### src/rtl/aukv_alu_arb.sv
// Two-requester arbiter for one shared combinational ALU. Holds one result until the owner accepts it.
// Latency 1 cycle; an unaccepted result blocks new grants. A handshake and a new grant can share a cycle.
module aukv_alu_arb #(
    parameter int FAIR = 1
) (
    input  logic        i_clk,
    input  logic        i_rst,
    input  logic        i_req0_valid,
    input  logic        i_req1_valid,
    output logic        o_req0_ready,
    output logic        o_req1_ready,
    input  logic [3:0]  i_req0_op,
    input  logic [3:0]  i_req1_op,
    input  logic [31:0] i_req0_a,
    input  logic [31:0] i_req0_b,
    input  logic [31:0] i_req1_a,
    input  logic [31:0] i_req1_b,
    output logic        o_rsp0_valid,
    output logic        o_rsp1_valid,
    input  logic        i_rsp0_ready,
    input  logic        i_rsp1_ready,
    output logic [31:0] o_rsp0_data,
    output logic [31:0] o_rsp1_data,
    output logic [3:0]  o_alu_op,
    output logic [31:0] o_alu_rs1,
    output logic [31:0] o_alu_rs2,
    input  logic [31:0] i_alu_rd,
    output logic        o_busy
);

    typedef enum logic {IDLE, HOLD} state_t;

    state_t      state;
    logic        owner;
    logic        last;
    logic [31:0] result;

    logic hs0, hs1, can_grant, pick1, gnt0, gnt1;

    assign hs0 = (state == HOLD) && !owner && i_rsp0_ready;
    assign hs1 = (state == HOLD) &&  owner && i_rsp1_ready;

    // Reset gating keeps ready and ALU outputs low while i_rst is held.
    assign can_grant = !i_rst && ((state == IDLE) || hs0 || hs1);

    // Tie-break: round-robin favours the requester not granted last.
    assign pick1 = (FAIR != 0) ? !last : 1'b0;

    assign gnt0 = can_grant && i_req0_valid && (!i_req1_valid || !pick1);
    assign gnt1 = can_grant && i_req1_valid && (!i_req0_valid ||  pick1);

    assign o_req0_ready = gnt0;
    assign o_req1_ready = gnt1;

    always_comb begin
        o_alu_op  = 4'd0;
        o_alu_rs1 = 32'd0;
        o_alu_rs2 = 32'd0;
        if (gnt0) begin
            o_alu_op  = i_req0_op;
            o_alu_rs1 = i_req0_a;
            o_alu_rs2 = i_req0_b;
        end else if (gnt1) begin
            o_alu_op  = i_req1_op;
            o_alu_rs1 = i_req1_a;
            o_alu_rs2 = i_req1_b;
        end
    end

    assign o_busy       = (state == HOLD);
    assign o_rsp0_valid = (state == HOLD) && !owner;
    assign o_rsp1_valid = (state == HOLD) &&  owner;
    assign o_rsp0_data  = o_rsp0_valid ? result : 32'd0;
    assign o_rsp1_data  = o_rsp1_valid ? result : 32'd0;

    always_ff @(posedge i_clk or posedge i_rst) begin
        if (i_rst) begin
            state  <= IDLE;
            owner  <= 1'b0;
            last   <= 1'b1;
            result <= 32'd0;
        end else if (gnt0 || gnt1) begin
            state  <= HOLD;
            owner  <= gnt1;
            last   <= gnt1;
            result <= i_alu_rd;
        end else if (hs0 || hs1) begin
            state  <= IDLE;
        end
    end

endmodule

### config.mk
export PLATFORM = asap7
export DESIGN_NAME = aukv_alu_arb
export DESIGN_NICKNAME = d
export VERILOG_FILES = /design/src/rtl/aukv_alu_arb.sv
export SDC_FILE = /design/constraint.sdc
export NUM_CORES = 1
export LEC_CHECK = 0
export ABC_CLOCK_PERIOD_IN_PS = 330
export BUFFER_PORTS_ARGS = -buffer_cell BUFx2_ASAP7_75t_R
export CORE_AREA = 1 1 12.1 12.3
export CORNER = TC
export DETAILED_ROUTE_END_ITERATION = 10
export DIE_AREA = 0 0 13.1 13.3
export HOLD_SLACK_MARGIN = 10.0
export PLACE_DENSITY = 0.82
export SLEW_MARGIN = 10
export SYNTH_ARGS = -nofsm -noshare
export SYNTH_HDL_FRONTEND = slang
export SYNTH_SLANG_ARGS = --single-unit
### constraint.sdc
# times in ps, capacitances in fF
create_clock -name i_clk -period 330 [get_ports i_clk]
set_clock_uncertainty 10 [all_clocks]
set_input_delay 49.5 -clock i_clk [delete_from_list [all_inputs] [get_ports i_clk]]
set_output_delay 49.5 -clock i_clk [all_outputs]
set_load 0.5 [all_outputs]
==> summary.md, run 1 <==
| Metric | Value |
|---|---|
| Run status | finished, violations left |
| Violated checks | negative setup slack |
| Reg power frac | 25.6% |
| Max cap viols | 0 |
| Iteration count of the initial detailed-routing pass | 4 |
| Hold path start | i_rsp0_ready |
| Pin count of the biggest net entering global routing | 69 |
| Clock Tree Root | BUFx4 |
| Final Total Pwr | 845 uW |
| Placement row count | 41 |
| GR Overflow Total | 0 |
| Syn. warnings | 1 |
| Clock Sinks | 35 |
| R2R cell count | 5 |
| Clock group share of total power | 10.3% |
| Reg-to-Reg Start | owner |
| GRT Total Usage | 11.9% |
| First-pass GRT wire length | 2720 microns |
| Hold path cells | 2 |
| P_leak | 73.0 nW |
| Post-synth top area share | 25.7% |
| Post-synth cell types | 21 |
| Top post-synthesis cells by area | DFFASRHQNx1 26%, OA21x2 20%, AND3x1 17% |
| Clk buf depth | 2 |
| Mapped Cells | 477 |
| Post-DP HPWL | 1450 microns |
| Crit path from | last |
| Worst Setup Slack, final | -11.7 ps |
| Maximum fanout along the worst path | 68 |
| Avg Cell Area, Syn | 0.108 sq um |
| Initial DRC Count | 61 |
| Antenna viol nets, final | 0 |
| Hold-fix buffers, CTS | 0 |
| Switching share of power | 37.2% |
| CTS tree | built |
| CP Data Arrival Time | 282 ps |
| Yosys top cell by area | DFFASRHQNx1 |
| Die width | 13.1 microns |
| Post-Synthesis Cell Area | 51.6 sq um |
| Wire per inst | 2.08 microns |
| Vias per cell | 6.52 |
| Critical Path Start Type | flop |
| Count of state elements after synthesis | 35 |
| Hold Crit Class | in2reg |
| Post-layout min period | 342 ps |
| Ratio of cells with drive above 1 in the final layout | 64.4% |
| Post-route setup TNS | -342 ps |
| Clock slew seen by the registers of the worst setup and hold paths | 22 ps |
| Vias in the first global route | 5476 |
| CP endpoint kind | output pin |
| Final wirelength | 1830 microns |
| Kind of critical path | reg2out |
| Initial Utilization | 42.1% |
| RSZ-0062 raised after global routing | yes |
| Ant. Diodes | 0 |
| Pwr per Cell Area | 10700 nW/um^2 |
| Top_reg_cell synth | DFFASRHQNx1 |
| Crit share post-route | 104% |
| Slew HR | 61.8% |
| Worst endpoint required time | 271 ps |
| Sequential-to-total area share from yosys stat | 25.7% |
| IO buf count | 310 |
| Area grow syn2layout | 52.5% |
| Pin slew with the least headroom to its limit | 122 ps |
| Gpl congestion | 0.565 |
| Psw | 315 uW |
| # setup viols final | 68 |
| Max VDD drop | 4.83 mV |
| DIE AREA | 174 sq um |
| Drt drc | 0 |
| IO Pins | 311 |
| Final Util | 64.2% |
| Internal | 531 uW |
| Max Fclk | 2.93 GHz |
| Async set-reset flop share out of synthesis | 100% |
| Slew Viols, Final | 0 |
| CORE AREA | 123 sq um |
| Total number of vias | 5739 |
| Final nets | 971 |
| Power share of the combinational group | 64.1% |
| H-tree Lvls | 2 |
| Clock latency on the worst-skew pair | 54 ps |
| Die height | 13.3 microns |
| CTS Buf Count | 5 |
| Fin. Hold Viols | 0 |
[through the flow]
| stage | worst slack, ps | hold WS (ps) | area (sq um) | instances |
|---|---|---|---|---|
| after floorplan | 52.3 | 56.4 | 53.1 | 511 |
| after global placement | 18.1 | 70.2 | 75.6 | 868 |
| after detailed placement | 15.8 | 69.9 | 75.6 | 868 |
| after CTS | -10.9 | 17.2 | 77.1 | 879 |
| after global routing | -19.4 | 16.2 | 78.6 | 880 |
| final | -11.7 | 17.6 | 78.6 | 880 |
[worst max-delay path, stage by stage (launching register included)]
cell and delay, ps:
DFFASRHQNx1 72, AOI21x1 19, BUFx10 35, AND2x2 38
OA21x2 24, BUFx2 19
[final timing paths]
kind,to,slack [ps]
worst max-delay path,o_alu_rs2[22],-12
worst min-delay path,owner,18
worst max register to register,result[1],26
worst min register to register,result[21],70
max in group asynchronous,last,224
min in group asynchronous,result[6],29
[placed cells by master (no fill, tap or decap), types with 32 or more instances in the layout]
cell type / n
BUFx2: 261
AND3x1: 101
OA21x2: 100
AND2x2: 64
BUFx3: 60
INVx1: 39
DFFASRHQNx1: 35
TIEHIx1: 35
OR3x1: 33
NOR2x1: 32
[routing by layer]
metal  wire length (microns)  share of wire (%)  global-route usage [%]  up-vias
M1                         -                  -                       -     2188
M2                       552                 30                    25.2     2848
M3                       831                 45                    23.4      556
M4                       342                 19                    6.17      147
M5                       100                5.5                    3.59        0
M6                         0                  0                       0        0
M7                         0                  0                       0        -
[cells in the mapped netlist (2+ instances only)]
cell,number
AND3x1,101
OA21x2,100
AND2x2,69
BUFx2,39
INVx1,39
DFFASRHQNx1,35
OR3x1,33
NOR2x1,32
BUFx3,5
BUFx6f,4
NAND2x1,4
AO21x1,2
BUFx4f,2
INVx2,2
NOR2x2,2
OA211x2,2
OAI21x1,2
[kinds of logic (layout without fill, tap and decap cells)]
group / Yosys count / count (layout) / share of synthesized area (%)
other cells: 1 / 35 / 0.0848
simple gates: 243 / 243 / 41.5
buf+inv: 91 / 378 / 11.5
compound gates: 107 / 107 / 21.3
flops: 35 / 35 / 25.7
[power by group through the flow]
stage,combinational [mW],sequential (mW),clock (mW)
6_report,0.542,0.216,0.0872
5_1_grt,0.568,0.219,0.0915
4_1_cts,0.523,0.216,0.0879
3_5_place_dp,0.509,0.219,0
3_3_place_gp,0.503,0.220,0
2_1_floorplan,0.349,0.214,0
[flip-flops by register name, summed over array words and instances, names as in the netlist]
name,flops
owner,1
result,32
last,1
o_busy,1
[final cells by class]
class | instances | area [sq um]
multi-input cells | 350 | 32.7
clock inverters | 1 | 0.0875
inverters | 41 | 1.82
flip-flops and latches | 35 | 13.3
clock buffers | 7 | 0.787
repair buffers | 329 | 26.1
tie cells | 35 | 1.53
well taps | 82 | 2.39
fillers | 669 | 43.9
[what timing repair did]
action | CTS | global route
setup buffers | 3 | 2
hold endpoints to repair | 0 | 0
setup endpoints to repair | 70 | 70
resized for setup | 14 | 62
pin swaps | 1 | 62
No activity file was read; power rests on OpenSTA's default activity.
==> run 2, diff against run 1 <==
CORE_AREA = 1.2 1.2 12.3 12.5   (was 1 1 12.1 12.3)
DIE_AREA = 0 0 13.5 13.7   (was 0 0 13.1 13.3)
SKIP_CTS_REPAIR_TIMING = 1   (was default)
==> run 2 against run 1 <==
  * The run still ends with negative setup slack unresolved
  * Sequential power rose by 2%
  * Flip-flop and latch count did not move
  * First-iteration DRC count up 31%
  * Cell area up 2.3%
  * Fmax decreased by 4.8%
  * Critical path type unchanged
  * Largest cell class unchanged
==> summary.md, run 2 (synthesis gave the netlist of run 1 again) <==
| Metric | Value |
|---|---|
| Initial Utilization | 42.3% |
| Hold Crit Class | in2reg |
| Hold endpoint | owner |
| Power share of the combinational group | 66.4% |
| Worst endpoint required time | 271 ps |
| Kind of critical path | reg2out |
| Wire per inst | 2.19 microns |
| Internal | 549 uW |
| P_leak | 76.6 nW |
| Area grow syn2layout | 55.9% |
| Clock Tree Root | BUFx4 |
| Antenna viol nets, final | 0 |
| Worst Setup Slack, final | -28.9 ps |
| Ant. Diodes | 0 |
| Max incr delay on CP | 73 ps |
| Clk buf depth | 2 |
| Post-placement cell area | 75.6 sq um |
| Placement row count | 41 |
| Clock slew seen by the registers of the worst setup and hold paths | 21 ps |
| Hold WS | 16.4 ps |
| GRT Total Usage | 11.7% |
| Pin count of the biggest net entering global routing | 72 |
| Filler cells | 650 |
| GR Overflow Total | 0 |
| CP endpoint kind | output pin |
| Slew Viols, Final | 0 |
| Slew HR | 62.2% |
| Maximum fanout along the worst path | 68 |
| Reg-to-Reg Start | owner |
| Vias in the first global route | 5430 |
| IO Pins | 311 |
| First-pass GRT wire length | 2840 microns |
| Post-DP HPWL | 1550 microns |
| Design Area, Final | 80.4 sq um |
| CORE AREA | 122 sq um |
| Final wirelength | 1940 microns |
| CP Data Arrival Time | 299 ps |
| Die height | 13.7 microns |
| Most common cell after layout, fill and taps aside | BUFx2 |
| Critical Path Start Type | flop |
| Ratio of cells with drive above 1 in the final layout | 65.6% |
| Clock Sinks | 35 |
| CTS Buf Count | 5 |
| Gpl congestion | 0.562 |
| Worst-path cell chain | AOI21x1, BUFx8, AND2x2, OA21x2, BUFx3 |
| Switching share of power | 37.5% |
| Routed length on M4 | 322 microns |
| Final nets | 979 |
| Max cap viols | 0 |
| M2 wire length | 613 microns |
| Max VDD drop | 4.73 mV |
| Psw | 330 uW |
| Total number of vias | 5803 |
| Initial DRC Count | 80 |
| H-tree Lvls | 2 |
| DIE AREA | 185 sq um |
| Reg power frac | 25.0% |
| # setup viols final | 70 |
| IO buf count | 310 |
| Most frequent cells in the layout | 233 x BUFx2, 101 x AND3x1, 100 x OA21x2 |
| Routed wl M3 | 883 microns |
| Fin. Hold Viols | 0 |
| Final Util | 65.9% |
| Crit path max-delay cell type | DFFASRHQNx1 |
| Crit share post-route | 109% |
| R2r endpoint | result[24] |
| Clock latency on the worst-skew pair | 55 ps |
| Hold path cells | 2 |
| Reg2Reg Setup Slack | 32 ps |
| Pin slew with the least headroom to its limit | 121 ps |
| Iteration count of the initial detailed-routing pass | 3 |
| CTS tree | built |
| Drt drc | 0 |
| RSZ-0062 raised after global routing | yes |
| Die width | 13.5 microns |
| Post-layout min period | 359 ps |
| R2R cell count | 5 |
| Max Fclk | 2.79 GHz |
| Run status | finished, violations left |
| Vias per cell | 6.53 |
| Largest register FFs | 32 |
| Top reg by flops | result |
| Pwr per Cell Area | 10900 nW/um^2 |
| Clock group share of total power | 8.6% |
| Hold path start | i_rsp0_ready |
| Violated checks | negative setup slack |
[run 2: power groups by stage]
stage | clock network, mW | logic, mW | registers (mW)
after global routing | 0.0801 | 0.610 | 0.223
after detailed placement | 0 | 0.513 | 0.219
after global placement | 0 | 0.507 | 0.219
after CTS | 0.0765 | 0.514 | 0.217
after floorplan | 0 | 0.349 | 0.214
final | 0.0759 | 0.584 | 0.220
[run 2: area by class of cell]
cell class                 instances  area, sq um  share of cell area [%]
tie                               35         1.53                    1.90
tap                               82         2.39                    2.97
sequential                        35         13.3                    16.5
clock inverter                     2        0.146                   0.181
multi-input combinational        350         33.0                    41.1
clock buffer                       6        0.583                   0.725
timing repair buffer             337         27.6                    34.4
inverter                          41         1.82                    2.27
[run 2: how the worst max path moves through the flow]
stage | startpoint | endpoint | slack [ps] | cells past startpoint
floorplan | owner | o_alu_rs2[21] | 52 | 7
global placement | owner | result[26] | 16 | 5
detailed placement | owner | result[18] | 11 | 5
CTS | owner | o_req0_ready | -38 | 6
global route | owner | o_alu_rs2[5] | -26 | 6
finish | last | o_alu_rs2[17] | -29 | 5
[run 2: per-layer routing]
metal,global-route usage [%],part of all wire (%),vias to the layer above
M3,22.3,45,584
M6,0,0,0
M7,0,0,-
M1,-,-,2204
M4,6.23,17,138
M2,24.5,32,2875
M5,4.54,6.2,2
[run 2: critical path: cells and delay by family (launching register included)]
family          cells  cell delay, ps
compound gates      2              43
buf+inv             2              54
simple gates        1              43
flops               1              73
[run 2: stage by stage]
stage / setup slack, ps / power [mW] / std cells / setup TNS [ps]
2_1_floorplan: 52.3 / 0.563 / 511 / 0
3_3_place_gp: 15.8 / 0.726 / 867 / 0
3_5_place_dp: 11.1 / 0.732 / 867 / 0
4_1_cts: -38.4 / 0.808 / 875 / -1943
5_1_grt: -26.2 / 0.913 / 888 / -1663
6_report: -28.9 / 0.880 / 888 / -1325
==> run 3, diff against run 2 <==
GPL_TIMING_DRIVEN = 0   (was default)
==> run 3 against run 2 <==
  * The run still ends with negative setup slack unresolved
  * Sequential power is 3% lower
  * Core utilization is 0.63 points higher
  * Via count is 2.7% higher
  * Sequential share of layout area is 0.16 points lower
  * Global-route usage is 0.51 points higher
==> summary.md, run 3 (synthesis gave the netlist of run 1 again) <==
| Metric | Value |
|---|---|
| Run status | finished, violations left |
| Violated checks | negative setup slack |
| Pwr per Cell Area | 10900 nW/um^2 |
| GRT Total Usage | 12.2% |
| Max cap viols | 0 |
| Routed length on M4 | 368 microns |
| Critical path depth | 8 |
| Slew Viols, Final | 0 |
| R2R cell count | 9 |
| CP Data Arrival Time | 292 ps |
| Critical Path End | o_alu_rs2[7] |
| H-tree Lvls | 2 |
| P_leak | 74.5 nW |
| R2r endpoint | result[21] |
| Slew HR | 46.5% |
| Pin slew with the least headroom to its limit | 171 ps |
| Reg-to-Reg Start | owner |
| Most frequent CP cell | BUFx6f |
| Clock Tree Root | BUFx4 |
| Total number of vias | 5958 |
| Crit path max-delay cell type | DFFASRHQNx1 |
| Max VDD drop | 5.24 mV |
| Pin count of the biggest net entering global routing | 39 |
| Most common cell after layout, fill and taps aside | BUFx2 |
| # setup viols final | 70 |
| Gpl congestion | 0.575 |
| Iteration count of the initial detailed-routing pass | 3 |
| Non-filler cells, final | 922 |
| Clk buf depth | 2 |
| M2 wire length | 641 microns |
| Antenna viol nets, final | 0 |
| Worst endpoint required time | 271 ps |
| IO Pins | 311 |
| Final nets | 1013 |
| Most frequent cells in the layout | 320 x BUFx2, 101 x AND3x1, 100 x OA21x2 |
| Max Fclk | 2.84 GHz |
| Routed wl M3 | 878 microns |
| Reg2Reg Setup Slack | 24 ps |
| Top reg by flops | result |
| Critical Path Start Type | flop |
| Largest register FFs | 32 |
| DIE AREA | 185 sq um |
| Final wirelength | 2020 microns |
| CORE AREA | 122 sq um |
| CP endpoint kind | output pin |
| Initial Utilization | 42.3% |
| Max incr delay on CP | 60 ps |
| CTS Buf Count | 5 |
| Area grow syn2layout | 57.4% |
| Post-Place Cells | 903 |
| Post-layout min period | 352 ps |
| First-pass GRT wire length | 2950 microns |
| Die width | 13.5 microns |
| Ant. Diodes | 0 |
| Kind of critical path | reg2out |
| CP delay by family, top | buffers and inverters |
| Fin. Hold Viols | 0 |
| Worst Setup Slack, final | -21.6 ps |
| Clock slew seen by the registers of the worst setup and hold paths | 21 ps |
| Post-placement cell area | 78.1 sq um |
| Worst-path cell chain | BUFx6f, NAND2x1, OA211x2, NOR2x2, BUFx3, BUFx6f, OA21x2, BUFx2 |
| Crit share post-route | 107% |
| CTS tree | built |
| Initial DRC Count | 68 |
| Crit path from | owner |
| Design Area, Final | 81.2 sq um |
| Maximum fanout along the worst path | 10 |
| Clock Sinks | 35 |
| RSZ-0062 raised after global routing | yes |
| Wire per inst | 2.19 microns |
| Vias in the first global route | 5588 |
| Placement row count | 41 |
| Post-DP HPWL | 1680 microns |
| Worst path buffer plus inverter count | 4 |
| Ratio of cells with drive above 1 in the final layout | 66.2% |
| Hold Crit Class | in2reg |
| IO buf count | 310 |
| Die height | 13.7 microns |
| Vias per cell | 6.46 |
| Filler cells | 662 |
| Clock latency on the worst-skew pair | 54 ps |
| Drt drc | 0 |
| GR Overflow Total | 0 |
## run 3: cell types whose count changed in the layout (fill, tap and decap cells not counted), sizes merged
cell	change
BUF	+36
INV	-2
## run 3: layer usage
metal | track usage [%] | vias up
M7 | 0 | -
M6 | 0 | 0
M5 | 4.65 | 2
M4 | 7.68 | 146
M3 | 22.6 | 569
M2 | 25.5 | 2969
M1 | - | 2272
## run 3: power breakdown
| group | switching (mW) | leakage, nW | internal (mW) |
|---|---|---|---|
| sequential | 0.0321 | 6.60 | 0.182 |
| combinational | 0.251 | 66.9 | 0.329 |
| clock | 0.0412 | 1.04 | 0.0460 |
## run 3: cell type report
class                   instances  area, sq um  area share [%]
multi-input cells             350         32.4            39.9
repair buffers                321         24.0            29.6
flip-flops and latches         35         13.3            16.3
plain buffers                  50         4.93            6.07
well taps                      82         2.39            2.94
inverters                      41         1.82            2.24
tie cells                      35         1.53            1.89
clock buffers                   8        0.860            1.06
## run 3: worst reg2reg max path, stage delays in order (launching register included)
cell         delay (ps)
DFFASRHQNx1          60
BUFx6f               23
NAND2x1              10
OA211x2              42
BUFx3                22
BUFx6f               16
BUFx3                25
NOR2x2               21
BUFx3                34
OA21x2               26
## run 3: stage by stage
stage	setup slack [ps]	setup TNS, ps	hold slack (ps)	utilization, %	power [mW]
4_1_cts	-45.4	-2118	15.9	64.7	0.846
3_3_place_gp	-5.82	-131	69.7	64.0	0.753
5_1_grt	-29.1	-1761	15.3	66.6	0.915
3_5_place_dp	-8.51	-219	69.0	64.0	0.759
2_1_floorplan	52.3	0	56.4	-	0.563
6_report	-21.6	-1208	17.2	66.6	0.881
## run 3: worst min path at each step
stage                 start         end  slack [ps]  cells after the start
2_1_floorplan         i_rst      o_busy          56                      1
6_report       i_rsp0_ready       owner          17                      2
4_1_cts        i_rsp0_ready       owner          16                      2
5_1_grt        i_rsp0_ready       owner          15                      2
3_3_place_gp     result[19]  result[19]          70                      2
3_5_place_dp      result[8]   result[8]          69                      2
